**src/rtl/demultiplexer_b_reg.sv**
```systemverilog
// Five-channel registered write-back demultiplexer with per-channel valid/ack
// handshake, sticky illegal-select error flag and an accepted-write counter.
module demultiplexer_b_reg #(
    parameter int W  = 8,
    parameter int CW = 8
) (
    input  logic          CLK,
    input  logic          RST_N,
    input  logic [W-1:0]  D,
    input  logic [2:0]    S,
    input  logic          WE,
    output logic          READY,
    output logic [W-1:0]  Y_A,
    output logic [W-1:0]  Y_B,
    output logic [W-1:0]  Y_C,
    output logic [W-1:0]  Y_D,
    output logic [W-1:0]  Y_E,
    output logic [4:0]    V,
    input  logic [4:0]    ACK,
    output logic          ERR,
    input  logic          CLR_ERR,
    output logic [CW-1:0] WCNT
);

    logic [4:0][W-1:0] y_q, y_d;
    logic [4:0]        v_q, v_d;
    logic              err_q, err_d;
    logic [CW-1:0]     wcnt_q, wcnt_d;

    logic [4:0]        sel_oh_s;
    logic              illegal_s;
    logic              accept_s;

    // One-hot decode of the destination select; illegal codes decode to zero
    always_comb begin
        sel_oh_s  = 5'b00000;
        illegal_s = 1'b0;
        case (S)
            3'd0:    sel_oh_s = 5'b00001;
            3'd1:    sel_oh_s = 5'b00010;
            3'd2:    sel_oh_s = 5'b00100;
            3'd3:    sel_oh_s = 5'b01000;
            3'd4:    sel_oh_s = 5'b10000;
            default: illegal_s = 1'b1;
        endcase
    end

    // READY looks only at S and registered V, never at ACK, WE or D
    assign READY    = |(sel_oh_s & ~v_q);
    assign accept_s = WE & READY;

    // Next-state computation for data, valid, error and counter
    always_comb begin
        v_d = v_q & ~ACK;
        if (accept_s) begin
            v_d = v_d | sel_oh_s;
        end else begin
            v_d = v_d;
        end

        for (int i = 0; i < 5; i++) begin
            if (accept_s && sel_oh_s[i]) begin
                y_d[i] = D;
            end else begin
                y_d[i] = y_q[i];
            end
        end

        if (accept_s) begin
            wcnt_d = wcnt_q + {{(CW-1){1'b0}}, 1'b1};
        end else begin
            wcnt_d = wcnt_q;
        end

        // A new illegal write outranks a same-cycle clear
        if (WE && illegal_s) begin
            err_d = 1'b1;
        end else if (CLR_ERR) begin
            err_d = 1'b0;
        end else begin
            err_d = err_q;
        end
    end

    // State registers with synchronous active-low reset
    always_ff @(posedge CLK) begin
        if (!RST_N) begin
            y_q    <= '0;
            v_q    <= 5'b00000;
            err_q  <= 1'b0;
            wcnt_q <= '0;
        end else begin
            y_q    <= y_d;
            v_q    <= v_d;
            err_q  <= err_d;
            wcnt_q <= wcnt_d;
        end
    end

    assign Y_A  = y_q[0];
    assign Y_B  = y_q[1];
    assign Y_C  = y_q[2];
    assign Y_D  = y_q[3];
    assign Y_E  = y_q[4];
    assign V    = v_q;
    assign ERR  = err_q;
    assign WCNT = wcnt_q;

endmodule

```
**config.mk**
```make
export PLATFORM = ihp-sg13g2
export DESIGN_NAME = demultiplexer_b_reg
export DESIGN_NICKNAME = d
export VERILOG_FILES = /design/src/rtl/demultiplexer_b_reg.sv
export SDC_FILE = /design/constraint.sdc
export NUM_CORES = 1
export LEC_CHECK = 0
export BUFFER_PORTS_ARGS = -buffer_cell sg13g2_buf_2
export CAP_MARGIN = 20
export CORE_MARGIN = 20
export CORE_UTILIZATION = 57
export CTS_CLUSTER_DIAMETER = 30
export DETAILED_ROUTE_END_ITERATION = 12
export PLACE_DENSITY = 0.88
export RECOVER_POWER = 25
export SYNTH_ARGS = -nofsm -noshare
export SYNTH_HDL_FRONTEND = slang
export SYNTH_SLANG_ARGS = --single-unit
```
**constraint.sdc**
```tcl
create_clock -name CLK -period 2.7 [get_ports CLK]
set_input_delay 0.27 -clock CLK [delete_from_list [all_inputs] [get_ports CLK]]
set_output_delay 0.27 -clock CLK [all_outputs]
set_load 0.005 [all_outputs]
```
Yosys cells after proc, flatten, opt, wreduce, memory -nomap -nowiden --
Index checks and enable logic that the tools add are counted.
Storage, ports and cells: bits in registers 54, output and inout bits 55, word-level logic and storage cells 34
Cells by class: add/subtract/negate cells 1, equality and inequality tests 4, muxes and demuxes 5, bitwise operators 6, reduce and logical (&&, ||, !) cells 10
Operator list (number):
- $pmux W5 S5 | 1
- $and A5 B5 Y5 | 2
- $not A5 Y5 | 2
- $reduce_or A5 Y1 | 2
- $add A8 B1 Y8 const B | 1
- $eq A3 B2 Y1 const B | 2
- $logic_and A1 B1 Y1 | 6
- $mux W5 | 1
- $or A5 B5 Y5 | 1
- $eq A3 B1 Y1 const B | 1
- $eq A3 B3 Y1 const B | 1
- $logic_not A3 Y1 | 1
- $mux W1 | 3
- $reduce_bool A2 Y1 | 1
- $and A1 B1 Y1 | 1

Depth between registers and ports, before layout --
Gate-level depths: netlist of run 1.
depth after elaboration 6, gate-level depth with buffers 7, mapped depth without buffers 5

Worst setup path after synthesis of run 1 --
OpenSTA, ideal clock, no wires.
path kind input-to-reg, start input port WE, end register wcnt_q[6], in the netlist WCNT[6], library setup time 122 ps, arrival time 1039 ps, required time 2578 ps, path slack 1539 ps, cell stages on the path 7, buffers on the path 2, cells stage by stage nor2b_2 -> and3_1 -> buf_8 -> a221oi_1 -> buf_4 -> nor3_2 -> mux2_1
On the way: word-level cells in the longest chain between the ends 1
RTL lines:
- start, declared | RTL line 11 | input logic WE,
- $and A1 B1 Y1 | RTL line 50 | assign accept_s = WE & READY;
- end signal, assigned | RTL line 96 | wcnt_q <= wcnt_d;
- end, declared | RTL line 28 | logic [CW-1:0] wcnt_q, wcnt_d;
No other way between the ends. A chain may end at the register's enable or synchronous reset.

Worst setup path in the final report of run 1 --
start register v_q[0], in the netlist V[0], end register wcnt_q[7], in the netlist WCNT[7]
On the way: word-level cells in the longest chain between the ends 4
RTL lines:
- start, declared | RTL line 26 | logic [4:0] v_q, v_d;
- start signal, assigned | RTL line 94 | v_q <= v_d;
- $not A5 Y5 | RTL line 49 | assign READY = |(sel_oh_s & ~v_q);
- $and A5 B5 Y5 | RTL line 49
- $reduce_or A5 Y1 | RTL line 49
- $and A1 B1 Y1 | RTL line 50
No other way between the ends.

==> results of run 1 <==
## kinds of logic (layout without fill, tap and decap cells)
family	Yosys count	in the layout	synth area share [%]
AND/OR/NAND/NOR	99	99	19.72
flip-flops	54	54	58.09
AO/OA/AOI/OAI	32	32	6.494
multiplexers	29	29	11.91
buffers and inverters	20	107	3.625
other	1	54	0.1594
## state kept, by name (all words and copies together), names as in the netlist
register  flops
WCNT          8
Y_A           8
Y_B           8
Y_C           8
Y_D           8
Y_E           8
V             5
ERR           1
## per-stage QoR
stage	hold slack, ns	worst slack [ns]	instances	power [mW]
after detailed placement	0.2962	1.213	364	1.211
after global placement	0.2929	1.278	364	1.207
after floorplan	0.2901	1.539	288	1.172
after CTS	0.2351	1.438	375	1.488
after global routing	0.2260	1.259	375	1.523
final	0.2471	1.357	375	1.480
## routing by layer
metal | part of all wire, % | up-vias
Metal3 | 43 | 14
Metal5 | 0 | -
Metal1 | - | 1048
Metal4 | 0.85 | 0
Metal2 | 56 | 813
## power by group through the flow
| stage | clock network [mW] | registers (mW) | logic (mW) |
|---|---|---|---|
| floorplan | 0 | 1.12 | 0.0517 |
| global placement | 0 | 1.12 | 0.0872 |
| detailed placement | 0 | 1.12 | 0.0898 |
| CTS | 0.292 | 1.11 | 0.0904 |
| global route | 0.319 | 1.11 | 0.0990 |
| finish | 0.285 | 1.11 | 0.0895 |
## final cells by class
type,count,area [um2],area share [%]
Timing Repair Buffer,89,736.6,12.95
Multi-Input combinational cell,160,1733,30.47
Clock buffer,9,130.6,2.297
Clock inverter,2,10.89,0.1914
Inverter,7,38.10,0.6701
Sequential cell,54,2645,46.52
Tie cell,54,391.9,6.892
## layout by cell type (no fill, tap or decap), types with 2 or more instances in the layout
cell      instances
nand2b_1         20
nor3_1            2
nor2_1            9
mux2_2            9
mux2_1           20
and2_1           31
o21ai_1           5
nor2b_1           2
buf_2            50
nor2b_2           2
nor3_2            3
nand3_1           2
buf_1            39
dfrbpq_1         54
inv_1             9
a21oi_1          26
nand2_1          21
tiehi            54
or3_1             4
buf_4             9
## Yosys cell counts, drive strengths merged
cell / number / area share, %
a21oi: 26 / 5.2
inv: 7 / 0.84
nand3: 2 / 0.40
nand2: 21 / 3.3
nor2: 9 / 1.4
nor4: 1 / 0.24
or3: 4 / 1.1
mux2: 29 / 12
a221oi: 1 / 0.32
nand4: 1 / 0.24
tiehi: 1 / 0.16
nand2b: 20 / 4.0
and2: 31 / 6.2
dfrbpq: 54 / 58
and3: 1 / 0.28
nor3: 5 / 1.5
buf: 13 / 2.8
o21ai: 5 / 1.0
nor2b: 4 / 1.0
## worst max path at each step
stage          depth (start not counted)       startpoint  slack (ns)              endpoint
2_1_floorplan                          7               WE        1.54  WCNT[6]$_SDFFE_PN0P_
3_3_place_gp                           7             S[2]        1.28  WCNT[7]$_SDFFE_PN0P_
3_5_place_dp                           7             S[2]        1.21  WCNT[7]$_SDFFE_PN0P_
4_1_cts                                6  V[0]$_SDFF_PN0_        1.44  WCNT[7]$_SDFFE_PN0P_
5_1_grt                                6  V[0]$_SDFF_PN0_        1.26  WCNT[7]$_SDFFE_PN0P_
6_report                               6  V[0]$_SDFF_PN0_        1.36  WCNT[7]$_SDFFE_PN0P_
## worst reg2reg max path: stages (launching register included)
cell,delay [ns]
dfrbpq_1,0.19
mux2_2,0.13
nor2b_1,0.13
a221oi_1,0.19
buf_1,0.20
nor4_1,0.20
mux2_1,0.20
==> results_dict.tcl, run 1 <==
set metrics [dict create \
    status "finished, final reports clean" \
    setup_viol 0 \
    slew_violations 0 \
    gp_congestion 0.5326 \
    synthToLayoutAreaGrowth_pct 24.86 \
    rr_worst_depth 6 \
    overflow 0 \
    die_y_um 129.4 \
    seq_power_share_pct 74.7 \
    hp-class "primary input to register" \
    crit_family "multiplexers" \
    worstPathMaxFanout 8 \
    hold_end "V[1]$_SDFF_PN0_" \
    r2r-start "V[0]$_SDFF_PN0_" \
    die_w_um 129.4 \
    slowest_stage "buf_1" \
    route.vias.total 1875 \
    grt_setup_unrepaired "no" \
    period_minus_slack_ns 1.343 \
    fin_util_pct 77.00 \
    syn_area_um2 4554 \
    track_usage_pct 7.504 \
    portBuffers 74 \
    power.clock.fraction_pct 19.2 \
    cts_buffers 9 \
    cts_tree "done" \
    fillCellCount 334 \
    r2r_end "WCNT[7]$_SDFFE_PN0P_" \
    avgSynthCellArea_um2 19.38 \
    hold_depth 3 \
    required_ns 2.82 \
    grtUsagemetal3_pct 11.28 \
    initial_core_util_pct 61.67 \
    layout.nets 395 \
    rows 22 \
    grt_antenna_before_repair 0 \
    core_um2 7385 \
    hold_violations 0 \
    wl_metal2_um 5035 \
    crit_arrival_ns 1.46 \
    design_area_um2 5686 \
    grt_max_degree 9 \
    cts.clk_slew.worst_paths_ns 0.05 \
    cts.path.max_buffers 2 \
    hpwl_um 7154 \
    drive_gt1_share_pct 19.47 \
    n_tap_cell 0 \
    h-tree-depth 3 \
    fin_tns_setup_ns 0 \
    grt_pass1_wl_um 13360 \
    routedWlPerCell_um 23.82 \
    diodes 0 \
    use_metal4_pct 0 \
    maxCapViolCount 0 \
    synthCells 235 \
    ant_nets 0 \
    slew_headroom_pct 86.70 \
    metal4_length_um 76 \
    top_usage_layer "Metal2" \
    pin_count 75 \
    ir_worst_vdd_mv 3.233 \
    power_density_nw_per_um2 260.2 \
    fmax_mhz 744.6 \
    cts.sink_count 54 \
    p_comb_share_pct 6.0 \
    wl_metal3_um 3820 \
    crit_buf_inv 1 \
    postCtsSetupRepairBufs 0 \
    routed_via_density 5.000 \
    period_share_pct 49.74 \
    ys_types 25 \
    ctsResizeCount 0 \
    end_kind "register" \
    yosysWarnings 1 \
    use_metal2_pct 19.74 \
    path_class "register to register" \
    skew_ns 0.005269 \
    switching_share_pct 14.58 \
    wl_um 8932 \
    drv_fanout 0 \
    ys_seq_area_share_pct 58.09 \
    dieArea_um2 16740 \
    power.leakage_nw 133.1 \
    insertion_delay_ns 0.23 \
    drtPass1Iterations 4 \
    min_from "ACK[1]" \
    clock_tree.root_cell "buf_4" \
    crit_chain "mux2_2 -> nor2b_1 -> a221oi_1 -> buf_1 -> nor4_1 -> mux2_1" \
    ctsHoldBuffers 0 \
    worst_pin_slew_ns 0.3335 \
    drt_iter0_drc 78 \
    start_kind "register" \
    first_global_vias 2049 \
    p_switching_uw 215.8 \
    drc_errors 0 \
    cpPeakStageDelay_ns 0.20 \
    placed_area_um2 5592 \
    power.internal_mw 1.264 \
    r2r_slack_ns 1.36 \
    ys_ff_latch 54 \
]
Power figures use the tool's default switching activity.
==> inputs of run 2 (changes only) <==
- CORE_UTILIZATION: 57 -> 53
- PLACE_DENSITY: 0.88 -> 0.83
- clock period: 2.7 -> 1.3 ns (I/O delays scaled with it)
==> run 2 against run 1 <==
Register-to-register slack got worse by 1.2 ns. Total power up 110%. Final area increased by 0.73%. Critical path depth up 1. Via count up 4.5%. Fmax grew 17%. Clock skew shrank 0.00051 ns. Clock power is 110% higher. Utilization decreased by 5.5 points. Combinational power rose by 110%. Critical path type unchanged. Largest cell class unchanged. Highest routed layer unchanged.
==> results_dict.tcl, run 2 (same netlist as run 1, synthesis figures left out) <==
set metrics [dict create \
    status "finished, final reports clean" \
    synthToLayoutAreaGrowth_pct 25.78 \
    n_tap_cell 0 \
    skew_ns 0.004758 \
    crit_chain "and2_1 -> a21oi_1 -> a221oi_1 -> buf_2 -> buf_1 -> nor2b_2 -> mux2_1" \
    worstPathMaxFanout 6 \
    initial_core_util_pct 56.84 \
    drive_gt1_share_pct 19.74 \
    fillCellCount 398 \
    portBuffers 74 \
    ir_worst_vdd_mv 15.81 \
    hold_depth 3 \
    place_ws_ns 0.08950 \
    hold_end "V[2]$_SDFF_PN0_" \
    route.vias.total 1959 \
    grt_pass1_wl_um 13560 \
    gp_congestion 0.5218 \
    crit_family "buffers and inverters" \
    dieArea_um2 17610 \
    drc_errors 0 \
    diodes 0 \
    min_from "ACK[2]" \
    drv_fanout 0 \
    required_ns 1.41 \
    fin_tns_setup_ns 0 \
    r2r_slack_ns 0.15 \
    crit_arrival_ns 1.27 \
    rr_worst_depth 7 \
    period_share_pct 88.62 \
    wl_um 9043 \
    routedWlPerCell_um 23.80 \
    end_kind "register" \
    highest_layer "Metal4" \
    grt_setup_unrepaired "no" \
    ctsHoldBuffers 0 \
    r2r-start "V[3]$_SDFF_PN0_" \
    power.leakage_nw 167.8 \
    slew_headroom_pct 89.42 \
    maxCapViolCount 0 \
    die_y_um 132.7 \
    cpPeakStageDelay_ns 0.24 \
    r2r_end "WCNT[1]$_SDFFE_PN0P_" \
    drt_iter0_drc 93 \
    cts_tree "done" \
    clock_tree.root_cell "buf_4" \
    track_usage_pct 7.134 \
    ctsResizeCount 0 \
    layout.nets 400 \
    period_minus_slack_ns 1.152 \
    hpwl_um 7294 \
    first_global_vias 2044 \
    cts.clk_slew.worst_paths_ns 0.05 \
    postCtsSetupRepairBufs 0 \
    setup_viol 0 \
    worst_pin_slew_ns 0.2653 \
    hp-class "primary input to register" \
    start_kind "register" \
    pin_count 75 \
    metal4_length_um 130 \
    insertion_delay_ns 0.23 \
    drtPass1Iterations 4 \
    slowest_stage "dfrbpq_1" \
    routed_via_density 5.155 \
    h-tree-depth 3 \
    final_cell_mix "dfrbpq_1, tiehi, buf_2, buf_1, and2_1" \
    power_density_nw_per_um2 537.7 \
    fmax_mhz 868.0 \
    grt_max_degree 9 \
    finalWorstSetupSlack_ns 0.1479 \
    cts.sink_count 54 \
    slew_violations 0 \
    path_class "register to register" \
    crit_buf_inv 2 \
    rows 23 \
    ant_nets 0 \
    die_w_um 132.7 \
    wl_metal3_um 3807 \
    cts_buffers 9 \
    cts.path.max_buffers 2 \
    overflow 0 \
    core_um2 8012 \
    grt_antenna_before_repair 0 \
    hold_violations 0 \
    wl_metal2_um 5105 \
]
-- run 2: layout make-up --
class,instances,area [um2],share of cell area (%)
timing repair buffer,94,774.7,13.53
clock buffer,9,130.6,2.281
inverter,7,38.10,0.6652
multi-input combinational,160,1736,30.31
sequential,54,2645,46.18
clock inverter,2,10.89,0.1901
tie,54,391.9,6.842
-- run 2: report_power, final --
group	total, mW	switching (mW)	internal, mW
combinational	0.189	0.102	0.0860
sequential	2.30	0.0145	2.28
clock	0.595	0.335	0.260
total	3.08	0.452	2.63
-- run 2: worst register-to-register path, delay by kind of cell, from the launching register on --
family                 cells  stage delay (ns)
flip-flops                 1             0.24
buffers and inverters      2             0.31
AND/OR/NAND/NOR            2             0.17
multiplexers               1             0.13
AO/OA/AOI/OAI              2             0.19
-- run 2: metrics by stage --
step / total power [mW] / cell area [um2] / util [%] / hold WS [ns] / std cells
after global routing: 3.174 / 5728 / 71.49 / 0.07475 / 380
final: 3.080 / 5728 / 71.49 / 0.09746 / 380
after global placement: 2.512 / 5632 / 70.29 / 0.2907 / 369
after floorplan: 2.433 / 4939 / - / 0.2358 / 288
after CTS: 3.101 / 5773 / 72.06 / 0.08203 / 380
after detailed placement: 2.518 / 5632 / 70.29 / 0.2970 / 369
-- run 2: worst max-delay path by stage --
stage	start	endpoint	slack [ns]	cells after the start
5_1_grt	V[3]$_SDFF_PN0_	WCNT[1]$_SDFFE_PN0P_	0.09	7
2_1_floorplan	WE	WCNT[6]$_SDFFE_PN0P_	0.28	7
6_report	V[3]$_SDFF_PN0_	WCNT[1]$_SDFFE_PN0P_	0.15	7
3_3_place_gp	WE	Y_B[3]$_SDFFE_PN0P_	0.12	6
3_5_place_dp	WE	Y_B[3]$_SDFFE_PN0P_	0.09	6
4_1_cts	V[3]$_SDFF_PN0_	WCNT[1]$_SDFFE_PN0P_	0.16	7
-- run 2: routing by layer --
metal	GRT usage (%)	vias up
Metal3	10.71	16
Metal1	-	1058
Metal5	0	-
Metal2	18.86	885
Metal4	0	0
==> inputs of run 3 (changes only) <==
- SETUP_SLACK_MARGIN: unset -> 0.3
==> run 3 against run 2 <==
Count of clock-buffer cells in the layout is the same. Final cell count grew 3.4%. Hold slack lost 0.0057 ns. Flip-flop and latch count is the same. Total power grew 0.99%. Register-to-register slack is essentially flat. Utilization grew 3.0 points. Largest cell class unchanged. Sequential share of layout area shrank 1.8 points. Fmax grew 0.63%. Clock power grew 1%. Highest routed layer unchanged.
==> results_dict.tcl, run 3 (same netlist as run 1, synthesis figures left out) <==
set metrics [dict create \
    status "finished, final reports clean" \
    min_from "RST_N" \
    hold_end "Y_C[2]$_SDFFE_PN0P_" \
    fin_tns_setup_ns 0 \
    synthToLayoutAreaGrowth_pct 31.12 \
    final_common_cell "tiehi" \
    diodes 0 \
    use_metal2_pct 18.54 \
    power.leakage_nw 162.3 \
    metal4_length_um 162 \
    p_comb_share_pct 6.8 \
    worst_pin_slew_ns 0.1715 \
    path_class "register to register" \
    ant_nets 0 \
    gp_congestion 0.5244 \
    required_ns 1.41 \
    crit_arrival_ns 1.26 \
    die_y_um 132.7 \
    end_kind "register" \
    rows 23 \
    track_usage_pct 7.209 \
    slew_headroom_pct 93.16 \
    grtUsagemetal3_pct 11.21 \
    drt_iter0_drc 124 \
    crit_chain "mux2_2 -> nor2b_2 -> a221oi_1 -> buf_2 -> buf_1 -> nor3_2 -> mux2_1" \
    cpPeakStageDelay_ns 0.20 \
    clock_tree.root_cell "buf_4" \
    grt_antenna_before_repair 0 \
    setup_viol 0 \
    power.internal_mw 2.644 \
    fillCellCount 356 \
    die_w_um 132.7 \
    pin_count 75 \
    core_um2 8012 \
    power.clock.fraction_pct 19.4 \
    grt_max_degree 9 \
    period_share_pct 88.06 \
    initial_core_util_pct 56.84 \
    worstPathMaxFanout 6 \
    slew_violations 0 \
    hpwl_um 7112 \
    rr_worst_depth 7 \
    top_usage_layer "Metal2" \
    maxCapViolCount 0 \
    start_kind "register" \
    wl_metal3_um 4037 \
    n_tap_cell 0 \
    wl_um 9259 \
    crit_buf_inv 2 \
    cts.path.max_buffers 2 \
    p_switching_uw 466.9 \
    register_area_um2 2651 \
    ctsHoldBuffers 0 \
    cts.sink_count 54 \
    final_cell_mix "tiehi, dfrbpq_1, buf_2, buf_1, and2_1" \
    r2r_end "WCNT[6]$_SDFFE_PN0P_" \
    multi_input_area_um2 1807 \
    fin_util_pct 74.52 \
    wl_metal2_um 5059 \
    cts_tree "done" \
    overflow 0 \
    switching_share_pct 15.01 \
    power_density_nw_per_um2 521.0 \
    slowest_stage "dfrbpq_2" \
    r2r_slack_ns 0.16 \
    crit_family "multiplexers" \
    drtPass1Iterations 4 \
    route.vias.total 1985 \
    drive_gt1_share_pct 24.94 \
    drv_fanout 0 \
    dieArea_um2 17610 \
    cts_buffers 9 \
    grt_setup_unrepaired "yes" \
    drc_errors 0 \
    r2r-start "V[0]$_SDFF_PN0_" \
    routedWlPerCell_um 23.56 \
    grt_pass1_wl_um 13820 \
    portBuffers 74 \
    cts.clk_slew.worst_paths_ns 0.05 \
    hold_depth 2 \
    period_minus_slack_ns 1.145 \
    fmax_mhz 873.5 \
    layout.nets 413 \
    routed_via_density 5.051 \
    h-tree-depth 3 \
    hold_violations 0 \
    skew_ns 0.007730 \
    seq_power_share_pct 73.8 \
    ir_worst_vdd_mv 6.054 \
    first_global_vias 2073 \
    hp-class "primary input to register" \
    insertion_delay_ns 0.23 \
    use_metal4_pct 0 \
]
## run 3: cell count changes in the layout (fill, tap and decap cells not counted), moves of 3 or more
cell      previous run  this run
dfrbpq_1            54        51
dfrbpq_2             0         3
nand2_1             21        15
a21oi_2              0         6
buf_1               43        51
a21oi_1             26        20
nand2_2              0         6
buf_8                0         4
## run 3: metrics by stage
step,setup slack [ns],power (mW),std cells,instance area (um2),hold WS [ns]
2_1_floorplan,0.3018,2.433,288,4939,0.2358
3_3_place_gp,0.1132,2.514,369,5636,0.2908
3_5_place_dp,0.09267,2.518,369,5636,0.2984
4_1_cts,0.2019,3.117,391,5953,0.08481
5_1_grt,0.08193,3.200,393,5971,0.07639
6_report,0.1552,3.111,393,5971,0.09174
## run 3: final cells by class
class / count / area share [%]
clock buffers: 9 / 2.188
clock inverters: 2 / 0.1823
inverters: 7 / 0.6381
multi-input cells: 160 / 30.26
flip-flops and latches: 54 / 44.39
tie cells: 54 / 6.563
repair buffers: 107 / 15.77
## run 3: worst max-delay path by stage
| stage | from | endpoint | slack, ns | cells past startpoint |
|---|---|---|---|---|
| 2_1_floorplan | WE | WCNT[5]$_SDFFE_PN0P_ | 0.30 | 7 |
| 3_3_place_gp | WE | Y_B[3]$_SDFFE_PN0P_ | 0.11 | 6 |
| 3_5_place_dp | S[2] | WCNT[7]$_SDFFE_PN0P_ | 0.09 | 7 |
| 4_1_cts | V[0]$_SDFF_PN0_ | WCNT[6]$_SDFFE_PN0P_ | 0.20 | 7 |
| 5_1_grt | V[4]$_SDFF_PN0_ | WCNT[6]$_SDFFE_PN0P_ | 0.08 | 7 |
| 6_report | V[0]$_SDFF_PN0_ | WCNT[6]$_SDFFE_PN0P_ | 0.16 | 7 |
## run 3: per-layer routing
metal	up-vias	share of wire [%]
Metal5	-	0
Metal3	26	44
Metal2	878	55
Metal4	0	1.7
Metal1	1081	-
## run 3: power by group through the flow
| stage | clock network, mW | logic, mW | registers [mW] |
|---|---|---|---|
| finish | 0.602 | 0.212 | 2.30 |
| global route | 0.670 | 0.234 | 2.30 |
| CTS | 0.613 | 0.207 | 2.30 |
| detailed placement | 0 | 0.189 | 2.33 |
| global placement | 0 | 0.186 | 2.33 |
| floorplan | 0 | 0.107 | 2.33 |
## run 3: timing repair
| action | 4_1_cts | 5_1_grt |
|---|---|---|
| pin swaps | 5 | 7 |
| gates cloned | 0 | 0 |
| endpoints found under the setup margin | 31 | 34 |
| resized for setup | 16 | 11 |
| setup buffers | 11 | 2 |
## run 3: worst reg2reg max path, stage delays in order, from the launching register on
cell      delay [ns]
dfrbpq_2        0.20
mux2_2          0.13
nor2b_2         0.08
a221oi_1        0.10
buf_2           0.13
buf_1           0.09
nor3_2          0.11
mux2_1          0.19
